## src/rtl/lsu.sv

```systemverilog
// Load/store unit between the datapath and the dm word memory.
// Byte/half/word loads and stores over a req/done handshake; sub-word stores
// are done as read-modify-write of the containing big-endian word.
module lsu (
  input  logic        clk,
  input  logic        rst,
  input  logic        req,
  input  logic        we,
  input  logic [1:0]  size,
  input  logic        sign_ext,
  input  logic [9:0]  addr,
  input  logic [31:0] wdata,
  output logic        busy,
  output logic        done,
  output logic        err,
  output logic [31:0] rdata,
  output logic [7:0]  dm_addr,
  output logic [31:0] dm_din,
  output logic        dm_write,
  output logic        dm_read,
  input  logic [31:0] dm_dout
);

  typedef enum logic [1:0] {
    IDLE  = 2'd0,
    READ  = 2'd1,
    WRITE = 2'd2,
    DONE  = 2'd3
  } state_t;

  state_t      state, state_next;
  logic [1:0]  off_q;
  logic [1:0]  size_q;
  logic        we_q;
  logic        sx_q;
  logic        err_q;
  logic [31:0] wdata_q;
  logic        accept;
  logic        illegal;
  logic [7:0]  byte_lane;
  logic [15:0] half_lane;
  logic [31:0] load_val;
  logic [31:0] merged;

  assign accept  = (state == IDLE) && req;
  assign illegal = (size == 2'b11) ||
                   ((size == 2'b01) && addr[0]) ||
                   ((size == 2'b10) && (addr[1:0] != 2'b00));

  // Outputs decoded from state only; reset drops the strobes asynchronously.
  assign busy     = (state != IDLE);
  assign done     = (state == DONE);
  assign err      = (state == DONE) && err_q;
  assign dm_read  = (state == READ);
  assign dm_write = (state == WRITE);

  // State register.
  always_ff @(posedge clk or posedge rst) begin
    if (rst) state <= IDLE;
    else     state <= state_next;
  end

  // Next-state decode.
  always_comb begin
    state_next = state;
    case (state)
      IDLE: begin
        if (req) begin
          if (illegal)                          state_next = DONE;
          else if (we && (size == 2'b10))       state_next = WRITE;
          else                                  state_next = READ;
        end
      end
      READ:    state_next = we_q ? WRITE : DONE;
      WRITE:   state_next = DONE;
      DONE:    state_next = IDLE;
      default: state_next = IDLE;
    endcase
  end

  // Lane extraction and extension for loads (big-endian: offset 0 is [31:24]).
  always_comb begin
    byte_lane = dm_dout[{~off_q, 3'b000} +: 8];
    half_lane = dm_dout[{~off_q[1], 4'b0000} +: 16];
    load_val  = dm_dout;
    case (size_q)
      2'b00:   load_val = {{24{sx_q & byte_lane[7]}}, byte_lane};
      2'b01:   load_val = {{16{sx_q & half_lane[15]}}, half_lane};
      default: load_val = dm_dout;
    endcase
  end

  // Old word with only the target lane replaced, for sub-word stores.
  always_comb begin
    merged = dm_dout;
    case (size_q)
      2'b00:   merged[{~off_q, 3'b000} +: 8]     = wdata_q[7:0];
      2'b01:   merged[{~off_q[1], 4'b0000} +: 16] = wdata_q[15:0];
      default: merged = wdata_q;
    endcase
  end

  // Request latch, dm address/data registers and load result.
  // dm_din doubles as the merge register: READ of a sub-word store loads it.
  always_ff @(posedge clk or posedge rst) begin
    if (rst) begin
      off_q   <= '0;
      size_q  <= '0;
      we_q    <= 1'b0;
      sx_q    <= 1'b0;
      err_q   <= 1'b0;
      wdata_q <= '0;
      rdata   <= '0;
      dm_addr <= '0;
      dm_din  <= '0;
    end else begin
      if (accept) begin
        off_q   <= addr[1:0];
        size_q  <= size;
        we_q    <= we;
        sx_q    <= sign_ext;
        wdata_q <= wdata;
        err_q   <= illegal;
        if (!illegal) begin
          dm_addr <= addr[9:2];
          if (we && (size == 2'b10)) dm_din <= wdata;
        end
      end
      if (state == READ) begin
        if (we_q) dm_din <= merged;
        else      rdata  <= load_val;
      end
    end
  end

endmodule

```

## config.mk

```make
export PLATFORM = ihp-sg13g2
export DESIGN_NAME = lsu
export DESIGN_NICKNAME = d
export VERILOG_FILES = /design/src/rtl/lsu.sv
export SDC_FILE = /design/constraint.sdc
export NUM_CORES = 1
export LEC_CHECK = 0
export ABC_AREA = 1
export BUFFER_PORTS_ARGS = -buffer_cell sg13g2_buf_4
export CAP_MARGIN = 10
export CORE_MARGIN = 25
export CORE_UTILIZATION = 55
export CTS_CLUSTER_DIAMETER = 150
export CTS_CLUSTER_SIZE = 8
export DETAILED_ROUTE_END_ITERATION = 16
export GPL_TIMING_DRIVEN = 0
export PLACE_DENSITY = 0.92
export RECOVER_POWER = 25
export SKIP_CTS_REPAIR_TIMING = 1
export SLEW_MARGIN = 20
export SYNTH_ARGS = -nofsm -noshare
export SYNTH_HDL_FRONTEND = slang
export SYNTH_SLANG_ARGS = --single-unit
```

## constraint.sdc

```tcl
create_clock -name clk -period 3.51 [get_ports clk]
set_input_delay 0.8775 -clock clk [delete_from_list [all_inputs] [get_ports clk]]
set_output_delay 0.8775 -clock clk [all_outputs]
set_load 0.01 [all_outputs]
```

==> results of run 1 <==
## registers in the layout, summed over array words and instances (netlist names)
name	flops
state	2
err_q	1
dm_din	32
off_q	2
wdata_q	32
we_q	1
rdata	32
dm_addr	8
size_q	2
sx_q	1
## per-stage QoR
stage | power (mW) | utilization, %
2_1_floorplan | 4.10 | -
5_1_grt | 7.54 | 78.2
6_report | 7.22 | 78.2
3_3_place_gp | 5.06 | 68.3
3_5_place_dp | 5.23 | 70.4
4_1_cts | 7.19 | 78.3
## routing by layer
metal	global-route usage (%)	wire [um]
Metal3	18.3	14900
Metal4	1.82	3580
Metal2	29.8	15600
Metal5	0	82
## power by group through the flow
stage | registers [mW] | clock network [mW] | logic [mW]
2_1_floorplan | 2.86 | 0 | 1.24
3_3_place_gp | 2.83 | 0 | 2.24
3_5_place_dp | 2.84 | 0 | 2.39
4_1_cts | 2.84 | 1.91 | 2.44
5_1_grt | 2.88 | 1.98 | 2.68
6_report | 2.84 | 1.92 | 2.46
## cell usage in the layout (no fill, tap or decap), types with 11 or more instances in the layout
master	count
nor2_1	119
nand3_1	45
nor3_1	22
buf_2	14
nand2_1	211
buf_16	18
a21oi_1	51
inv_1	98
nor2b_1	17
buf_1	79
dfrbpq_1	113
mux2_1	11
o21ai_1	61
buf_8	35
buf_4	158
nor2_2	25
## cell type report
cell class | instances | area, sq um
Timing Repair Buffer | 214 | 2690
Buffer | 45 | 504
Clock buffer | 49 | 1500
Inverter | 88 | 492
Fill cell | 837 | 4370
Sequential cell | 113 | 5540
Clock inverter | 15 | 81.6
Multi-Input combinational cell | 585 | 4900
## kinds of logic after synthesis
kind of cell	after synthesis	synth area share, %
simple gates	451	31.1
flops	113	48.4
mux	11	1.75
buf+inv	133	8.78
compound gates	123	9.96
## worst max-delay path: stages
cell and delay (ns):
dlygate4sd2_1 0.19, nor2b_1 0.07, buf_1 0.09, nand3_1 0.10, buf_2 0.14, buf_1 0.23, buf_4 0.18, buf_1 0.16
nor2b_1 0.09, a21oi_1 0.14, nand2_1 0.08
## worst max path at each step
stage | start | endpoint | slack, ns | cells after the start
floorplan | rst | dm_addr[0] | 0.49 | 1
global placement | rst | rdata[31] | -0.23 | 2
detailed placement | rst | rdata[8] | 1.20 | 6
CTS | addr[0] | dm_din[2] | 1.48 | 12
global route | req | dm_din[2] | 1.32 | 11
finish | req | dm_din[2] | 1.39 | 11
==> results.tsv, run 1 <==
stage	metric	value	unit
status	status	complete, but fails checks	
status	failing checks	max-fanout violations	
cells_and_area	layout cell share with drive strength beyond 1	23.8	%
yosys	top-count cell post-synth	nand2_1	
power	register share of total power	39.3	%
floorplanning	Chip Width	194	um
place	gp weighted congestion	0.546	
route	drt via density	6.29	
worst_setup_path	Setup CP Type	input port to flop	
floorplanning	Die H	194	um
power	Peak VDD IR	9.98	mV
worst_setup_path	CP max FO	8	
place	Placed Cells	1045	
yosys	Synthesized Nets	912	
route	Initial DRT Pass Iterations	5	
worst_setup_path	crit start category	input port	
route	DRC viols	0	
worst_setup_path	CP required	3.74	ns
clock_tree	CTS max path bufs	3	
worst_setup_path	Critical R2R Capture	dm_din[2]	
yosys	sequential-to-total area share from yosys stat	48.4	%
floorplanning	die area	37700	sq um
route	Routed wire per std cell	30.8	um
timing	Period minus WS final	2.12	ns
floorplanning	Starting Density	57.0	%
timing	final setup fails	0	
clock_tree	Sink Count	113	
timing	Max Slew Vio Count	0	
timing	Fin Setup TNS	0	ns
timing	max-fanout violation count	1	
yosys	Avg Inst Size Synth	13.8	sq um
clock_tree	clock buffer count from CTS	49	
place	Detail Placement HPWL	26.6	mm
place	post-place setup slack	1.20	ns
clock_tree	Root Buffer	buf_8	
global_routing	first-pass GRT wire length	50.1	mm
worst_hold_path	min-delay src	dm_din[15]	
power	internal power	5.01	mW
power	Sw Pwr	2.21	mW
floorplanning	# rows	37	
yosys	count of cell types in the netlist	25	
global_routing	total gr overflow	0	
floorplanning	# IOs	158	
timing	RSZ-0062 raised after global routing	false	
yosys	Primary FF master, synth	dfrbpq_1	
timing	PnR worst setup slack	1.39	ns
route	Initial DRC Count	670	
run	max-cap violations	0	
clock_tree	latest clock arrival within the worst-skew pair	0.37	ns
worst_setup_path	Worst Setup End Kind	flop	
floorplanning	# Taps	0	
worst_setup_path	CP arrival	2.36	ns
yosys	Syn Inst Count	831	
clock_tree	H-tree levels	5	
yosys	dominant cells by area after synthesis	dfrbpq_1 (48%), nand2_1 (13%), nor2_1 (7.6%), o21ai_1 (4.8%), a21oi_1 (4.0%)	
timing	worst-margin pin slew	0.334	ns
yosys	area share of the largest cell type after synthesis	48.4	%
clock_tree	CTS tree	done	
cells_and_area	Nets	1177	
global_routing	largest net degree at the start of global routing	17	
yosys	Synth Warn #	1	
route	vias post-DR	6977	
place	dpl cell area	14100	sq um
route	DRT antenna net count	0	
yosys	register bit total from synthesis	113	
power	Switching Fraction	30.6	%
floorplanning	total core area	20100	sq um
worst_setup_path	R2R Path Start	off_q[0]	
worst_setup_path	R2R Setup Slk	1.73	ns
clock_tree	clock slew at reported path FFs	0.03	ns
timing	Tcrit/Tclk final	60.5	%
yosys	list of most frequent post-synthesis cells	nand2_1 (211), nor2_1 (119), dfrbpq_1 (113)	
timing	Fmax	0.471	GHz
worst_hold_path	hold depth	2	
power	P_leak	414	nW
cells_and_area	Area Growth Syn to Fin	37.3	%
power	Clk pwr share	26.6	%
worst_hold_path	Hold Crit Class	flop to flop	
power	Power Density	460	nW/um^2
cells_and_area	n_diodes	0	
global_routing	initial antenna violation count	0	
worst_hold_path	Hold Path End	dm_din[15]	
route	Routed WL	34.2	mm
timing	final hold violation count	0	
place	buffers added on ports	157	
yosys	Synth area leader	dfrbpq_1	
timing	clk_skew	0.0174	ns
timing	Final Hold Slack	0.295	ns
global_routing	vias in the first global route	6720	
power	Comb pwr share	34.1	%
worst_setup_path	FF-to-FF path depth	11	
cells_and_area	fin cells	1109	
cells_and_area	final instance area	15700	sq um
yosys	mapped cell area	11400	sq um
timing	slew margin rel.	86.7	%
global_routing	total track usage	12.1	%
Power figures use the tool's default switching activity.
==> inputs of run 2 (changes only) <==
--- a/config.mk
+++ b/config.mk
@@ -9,12 +9,12 @@
 export BUFFER_PORTS_ARGS = -buffer_cell sg13g2_buf_4
 export CAP_MARGIN = 10
 export CORE_MARGIN = 25
-export CORE_UTILIZATION = 55
+export CORE_UTILIZATION = 50
 export CTS_CLUSTER_DIAMETER = 150
 export CTS_CLUSTER_SIZE = 8
 export DETAILED_ROUTE_END_ITERATION = 16
 export GPL_TIMING_DRIVEN = 0
-export PLACE_DENSITY = 0.92
+export PLACE_DENSITY = 0.89
 export RECOVER_POWER = 25
 export SKIP_CTS_REPAIR_TIMING = 1
 export SLEW_MARGIN = 20
==> constraint.sdc (replaced) <==
create_clock -name clk -period 1.75 [get_ports clk]
set_input_delay 0.4375 -clock clk [delete_from_list [all_inputs] [get_ports clk]]
set_output_delay 0.4375 -clock clk [all_outputs]
set_load 0.01 [all_outputs]
==> run 2 against run 1 <==
Against the previous run:
- the flow still finishes with violations (max-fanout violations)
- combinational power up 100%
- via count down 4.5%
- count of clock-buffer cells in the layout unchanged
- hold slack worse by 0.044 ns
- setup slack worse by 1.3 ns
- die area up 7.4%
- routed wire length down 2.9%
- largest cell class unchanged
==> results.tsv, run 2 (synthesized netlist as in run 1, its figures left out) <==
stage	metric	value	unit	change
timing	final setup fails	0		unchanged
cells_and_area	n_diodes	0		unchanged
cells_and_area	fin cells	1111		was 1109
route	Detail Route Metal4 WL	2.57	mm	was 3.58 mm
cells_and_area	Nets	1179		was 1177
run	max-cap violations	0		unchanged
timing	Max Slew Vio Count	0		unchanged
power	Final Power	14.4	mW	was 7.22 mW
status	failing checks	max-fanout violations		unchanged
cells_and_area	fillers	1050		was 837
place	Placed Cells	1047		was 1045
worst_setup_path	CP max FO	8		unchanged
worst_hold_path	Hold Crit Class	input port to flop		was flop to flop
timing	Fmax	0.616	GHz	
power	P_leak	537	nW	was 414 nW
floorplanning	die area	40500	sq um	was 37700 sq um
cells_and_area	most common cell after layout, fill and taps aside	nand2_1		unchanged
worst_setup_path	critical-path cell list	buf_16 -> inv_2 -> buf_2 -> buf_1 -> nand2_1 -> buf_2 -> buf_1 -> inv_1 -> nor2_1 -> nor3_1 -> a22oi_1		was dlygate4sd2_1 -> nor2b_1 -> buf_1 -> nand3_1 -> buf_2 -> buf_1 -> buf_4 -> buf_1 -> nor2b_1 -> a21oi_1 -> nand2_1
cells_and_area	area of the multi-input gates	4900	sq um	about the same
timing	RSZ-0062 raised after global routing	false		unchanged
floorplanning	Starting Density	51.5	%	was 57.0%
route	Initial DRC Count	654		was 670
route	Initial DRT Pass Iterations	5		unchanged
timing	Period minus WS final	1.62	ns	
global_routing	vias in the first global route	6687		was 6720
timing	final hold violation count	0		unchanged
cells_and_area	layout cell share with drive strength beyond 1	24.5	%	was 23.8%
floorplanning	# IOs	158		unchanged
worst_setup_path	Worst Setup End Kind	flop		unchanged
route	WL Metal2	15.9	mm	was 15.6 mm
clock_tree	H-tree levels	5		unchanged
global_routing	total gr overflow	0		unchanged
place	buffers added on ports	157		unchanged
cells_and_area	Area Growth Syn to Fin	37.5	%	was 37.3%
timing	max-fanout violation count	1		unchanged
route	DRT antenna net count	0		unchanged
route	Routed WL	33.2	mm	was 34.2 mm
place	Detail Placement HPWL	26.7	mm	was 26.6 mm
worst_setup_path	Setup CP Type	flop to flop		was input port to flop
clock_tree	Root Buffer	buf_8		unchanged
global_routing	first-pass GRT wire length	49.3	mm	was 50.1 mm
timing	clk_skew	0.00617	ns	was 0.0174 ns
clock_tree	latest clock arrival within the worst-skew pair	0.37	ns	about the same
clock_tree	clock slew at reported path FFs	0.02	ns	was 0.03 ns
power	Peak VDD IR	14.2	mV	was 9.98 mV
floorplanning	Chip Width	201	um	was 194 um
route	vias post-DR	6665		was 6977
status	status	complete, but fails checks		unchanged
cells_and_area	most frequent cells in the layout	nand2_1 (211), buf_4 (159), nor2_1 (118), dfrbpq_1 (113), inv_1 (97)		was nand2_1 (211), buf_4 (158), nor2_1 (119), dfrbpq_1 (113), inv_1 (98)
floorplanning	# rows	39		was 37
route	Routed wire per std cell	29.8	um	was 30.8 um
clock_tree	Sink Count	113		unchanged
floorplanning	total core area	22200	sq um	was 20100 sq um
clock_tree	CTS max path bufs	3		unchanged
clock_tree	clock buffer count from CTS	49		unchanged
timing	Tcrit/Tclk final	92.8	%	
route	DRC viols	0		unchanged
global_routing	largest net degree at the start of global routing	17		unchanged
clock_tree	CTS tree	done		unchanged
floorplanning	Die H	201	um	was 194 um
timing	worst-margin pin slew	0.312	ns	was 0.334 ns
route	drt via density	6.00		was 6.29
worst_setup_path	crit-path max cell delay	0.20	ns	was 0.23 ns
place	post-place setup slack	-0.0992	ns	was 1.20 ns
power	Power Density	916	nW/um^2	was 460 nW/um^2
cells_and_area	top flop regs	dm_din x32, rdata x32, wdata_q x32		unchanged
global_routing	initial antenna violation count	0		unchanged
floorplanning	# Taps	0		unchanged
global_routing	total track usage	11.0	%	was 12.1%
route	Metal3 WL post-DR	14.5	mm	was 14.9 mm
place	gp weighted congestion	0.551		was 0.546
timing	slew margin rel.	87.5	%	was 86.7%
timing	PnR worst setup slack	0.126	ns	was 1.39 ns
cells_and_area	FF+latch area	5540	sq um	unchanged
worst_setup_path	CP required	1.98	ns	was 3.74 ns
worst_setup_path	crit start category	flop		was input port
worst_setup_path	CP arrival	1.86	ns	was 2.36 ns
worst_setup_path	critical path's slowest cell	dfrbpq_1		was buf_1
## run 2: cell count changes in the layout (fill, tap and decap cells not counted)
cell,delta
buf_1,-3
buf_2,+5
buf_4,+1
dlygate4sd2_1,-1
inv_1,-1
inv_2,+1
nor2_1,-1
nor2_2,+1
## run 2: routing by layer
layer / track usage, % / share of wire (%)
Metal5: 0.0788 / 0.43
Metal4: 0.873 / 7.7
Metal3: 17.2 / 44
Metal2: 27.1 / 48
## run 2: layout make-up
type,count,area share [%]
Buffer,45,3.24
Sequential cell,113,35.2
Inverter,88,3.14
Timing Repair Buffer,216,17.2
Clock buffer,49,9.56
Clock inverter,15,0.519
Multi-Input combinational cell,585,31.1
## run 2: worst paths after layout
kind / slack (ns) / to / from / cells after the start
worst min register to register: 0.29 / rdata[7] / rdata[7] / 2
min in group asynchronous: 0.59 / dm_addr[7] / rst / 3
worst min-delay path: 0.25 / wdata_q[3] / wdata[3] / 3
worst max register to register: 0.13 / rdata[9] / size_q[1] / 11
worst max-delay path: 0.13 / rdata[9] / size_q[1] / 11
max in group asynchronous: 0.38 / rdata[8] / rst / 6
## run 2: power breakdown
part           switching, mW  internal, mW
clock network           1.08          2.73
registers              0.480          5.21
logic                   2.78          2.13
## run 2: stage by stage
stage	area (sq um)	setup TNS, ns	util, %	hold slack, ns
after global routing	15700	0	70.8	0.224
final	15700	0	70.8	0.251
after floorplan	11400	0	-	0.281
after CTS	15700	0	70.8	0.219
after detailed placement	14100	-0.567	63.7	0.287
after global placement	13700	-32.66	61.7	0.284
## run 2: critical path, delay by kind of cell, from the launching register on
| family | cells | cell delay (ns) |
|---|---|---|
| AO/OA/AOI/OAI | 1 | 0.09 |
| buffers and inverters | 7 | 0.83 |
| AND/OR/NAND/NOR | 3 | 0.37 |
| flip-flops | 1 | 0.20 |
==> inputs of run 3 (changes only) <==
--- a/config.mk
+++ b/config.mk
@@ -14,7 +14,7 @@
 export CTS_CLUSTER_SIZE = 8
 export DETAILED_ROUTE_END_ITERATION = 16
 export GPL_TIMING_DRIVEN = 0
-export PLACE_DENSITY = 0.89
+export PLACE_DENSITY = 0.79
 export RECOVER_POWER = 25
 export SKIP_CTS_REPAIR_TIMING = 1
 export SLEW_MARGIN = 20
==> constraint.sdc (replaced) <==
create_clock -name clk -period 1.3 [get_ports clk]
set_input_delay 0.325 -clock clk [delete_from_list [all_inputs] [get_ports clk]]
set_output_delay 0.325 -clock clk [all_outputs]
set_load 0.01 [all_outputs]
==> run 3 against run 2 <==
Against the previous run:
- the run still ends with max-fanout violations unresolved
- clock skew grew 0.0026 ns
- critical path depth unchanged
- count of clock-buffer cells in the layout is the same
- core utilization is 2.9 points higher
- sequential power grew 34%
- via count increased by 1.5%
- global-route usage is 0.22 points lower
- first-iteration DRC count is 22% lower
- setup slack lost 0.12 ns
- final area grew 4.1%
- critical path type unchanged
- highest routed layer unchanged
==> results.tsv, run 3 (synthesized netlist as in run 1, its figures left out) <==
stage	metric	value	unit	change
global_routing	Metal2 usage in global routing	26.0	%	was 27.1%
place	Placed Cells	1047		unchanged
power	Clk pwr share	25.7	%	was 26.4%
route	Routed wire per std cell	29.6	um	was 29.8 um
clock_tree	Root Buffer	buf_8		unchanged
cells_and_area	n_diodes	0		unchanged
clock_tree	Sink Count	113		unchanged
route	Routed WL	33.7	mm	was 33.2 mm
clock_tree	clock slew at reported path FFs	0.03	ns	was 0.02 ns
route	Initial DRT Pass Iterations	5		unchanged
worst_setup_path	R2R Path Start	size_q[0]		was size_q[1]
timing	RSZ-0062 raised after global routing	true		was false
cells_and_area	Area Growth Syn to Fin	43.2	%	was 37.5%
worst_setup_path	crit start category	flop		unchanged
worst_setup_path	Worst Setup End Kind	flop		unchanged
worst_hold_path	Hold Crit Class	input port to flop		unchanged
global_routing	initial antenna violation count	0		unchanged
power	Comb pwr share	36.2	%	was 34.1%
floorplanning	# Taps	0		unchanged
worst_setup_path	crit-path max cell delay	0.22	ns	was 0.20 ns
cells_and_area	fin cells	1138		was 1111
power	Peak VDD IR	20.0	mV	was 14.2 mV
power	Final Power	20.0	mW	was 14.4 mW
global_routing	total gr overflow	0		unchanged
cells_and_area	Nets	1206		was 1179
floorplanning	Starting Density	51.5	%	unchanged
power	Sw Pwr	5.96	mW	was 4.34 mW
cells_and_area	area of the multi-input gates	4990	sq um	was 4900 sq um
clock_tree	H-tree levels	5		unchanged
timing	final hold violation count	0		unchanged
run	max-cap violations	0		unchanged
global_routing	vias in the first global route	6631		was 6687
power	Power Density	1220	nW/um^2	was 916 nW/um^2
worst_setup_path	Worst Setup SP	size_q[0]		was size_q[1]
power	P_leak	511	nW	was 537 nW
status	failing checks	max-fanout violations		unchanged
worst_setup_path	CP required	1.54	ns	was 1.98 ns
route	vias post-DR	6764		was 6665
timing	Max Slew Vio Count	0		unchanged
clock_tree	CTS tree	done		unchanged
timing	worst-margin pin slew	0.264	ns	was 0.312 ns
timing	max-fanout violation count	1		unchanged
cells_and_area	fillers	1019		was 1050
cells_and_area	most frequent cells in the layout	nand2_1 (203), buf_4 (174), nor2_1 (113), dfrbpq_1 (111), inv_1 (92)		was nand2_1 (211), buf_4 (159), nor2_1 (118), dfrbpq_1 (113), inv_1 (97)
cells_and_area	most common cell after layout, fill and taps aside	nand2_1		unchanged
timing	Fmax	0.774	GHz	was 0.616 GHz
status	status	complete, but fails checks		unchanged
route	DRC viols	0		unchanged
global_routing	Metal3 usage	17.8	%	was 17.2%
place	Detail Placement HPWL	26.7	mm	about the same
worst_setup_path	critical path's slowest cell	dfrbpq_1		unchanged
timing	clk_skew	0.00879	ns	was 0.00617 ns
worst_setup_path	CP arrival	1.54	ns	was 1.86 ns
global_routing	Global Route Metal4 Usage	0.420	%	was 0.873%
place	buffers added on ports	157		unchanged
floorplanning	die area	40500	sq um	unchanged
worst_setup_path	CP max FO	8		unchanged
cells_and_area	layout cell share with drive strength beyond 1	29.7	%	was 24.5%
floorplanning	Die H	201	um	unchanged
route	DRT antenna net count	0		unchanged
timing	final setup fails	0		unchanged
global_routing	largest net degree at the start of global routing	17		unchanged
clock_tree	clock buffer count from CTS	49		unchanged
worst_setup_path	critical-path cell list	buf_16 -> nand2_2 -> nor2_2 -> nand2_1 -> nand2b_1 -> nand2_1 -> nand2_2 -> buf_1 -> buf_1 -> nor2_1 -> nor2_1		was buf_16 -> inv_2 -> buf_2 -> buf_1 -> nand2_1 -> buf_2 -> buf_1 -> inv_1 -> nor2_1 -> nor3_1 -> a22oi_1
cells_and_area	fin util	73.7	%	was 70.8%
timing	Period minus WS final	1.29	ns	was 1.62 ns
floorplanning	# IOs	158		unchanged
worst_setup_path	Setup CP Type	flop to flop		unchanged
cells_and_area	top flop regs	dm_din x32, rdata x32, wdata_q x32		unchanged
power	register share of total power	38.2	%	was 39.5%
timing	slew margin rel.	89.5	%	was 87.5%
clock_tree	CTS max path bufs	3		unchanged
power	Switching Fraction	29.8	%	was 30.1%
place	gp weighted congestion	0.526		was 0.551
route	drt via density	5.94		was 6.00
power	internal power	14.1	mW	was 10.1 mW
timing	Tcrit/Tclk final	99.3	%	was 92.8%
route	Initial DRC Count	511		was 654
timing	Final Hold Slack	0.132	ns	was 0.251 ns
global_routing	total track usage	10.8	%	was 11.0%
floorplanning	# rows	39		unchanged
worst_hold_path	min-delay src	wdata[9]		was wdata[3]
clock_tree	latest clock arrival within the worst-skew pair	0.37	ns	about the same
global_routing	grt peak-use layer	Metal2		unchanged
cells_and_area	FF+latch area	5540	sq um	about the same
floorplanning	total core area	22200	sq um	unchanged
global_routing	first-pass GRT wire length	47.9	mm	was 49.3 mm
floorplanning	Chip Width	201	um	unchanged
[run 3: cell count changes in the layout (fill, tap and decap cells not counted), sizes merged]
cell / delta
buf: +28
dlygate4sd2: -1
[run 3: path summary, 6_finish.rpt]
| kind | cells after the start | slack, ns | to |
|---|---|---|---|
| max | 11 | 0.009 | rdata[30] |
| min | 3 | 0.13 | wdata_q[9] |
| max reg2reg | 11 | 0.009 | rdata[30] |
| min reg2reg | 2 | 0.29 | rdata[4] |
| max in group asynchronous | 6 | 0.07 | rdata[8] |
| min in group asynchronous | 3 | 0.31 | dm_addr[7] |
[run 3: stage by stage]
stage / worst slack, ns / setup TNS [ns] / cell area, sq um
after floorplan: 0.189 / 0 / 11400
after global placement: -0.111 / -2.57 / 13700
after detailed placement: -0.441 / -22.69 / 14100
after CTS: -0.329 / -15.64 / 15700
after global routing: -0.0683 / -0.544 / 16400
final: 0.00874 / 0 / 16400
[run 3: area by class of cell]
| cell class | count | area share, % |
|---|---|---|
| multi-input combinational | 585 | 30.5 |
| buffer | 43 | 3.30 |
| timing repair buffer | 245 | 19.6 |
| clock buffer | 49 | 9.18 |
| sequential | 113 | 33.8 |
| clock inverter | 15 | 0.499 |
| inverter | 88 | 3.11 |
[run 3: power by group through the flow]
stage / Clock (mW) / Sequential, mW / Combinational [mW]
finish: 5.14 / 7.63 / 7.24
CTS: 5.16 / 7.62 / 6.53
global route: 5.36 / 7.76 / 7.91
detailed placement: 0 / 7.63 / 6.47
global placement: 0 / 7.59 / 6.13
floorplan: 0 / 7.68 / 3.36
[run 3: critical path: cells and delay by family (launching register included)]
| kind | cells | cell delay, ns |
|---|---|---|
| AND/OR/NAND/NOR | 8 | 0.68 |
| flip-flops | 1 | 0.22 |
| buffers and inverters | 3 | 0.27 |
[run 3: metal layers]
| metal | up-vias | wire length, um |
|---|---|---|
| Metal1 | 3330 | - |
| Metal3 | 313 | 15000 |
| Metal2 | 3094 | 16300 |
| Metal4 | 27 | 2160 |
| Metal5 | - | 229 |
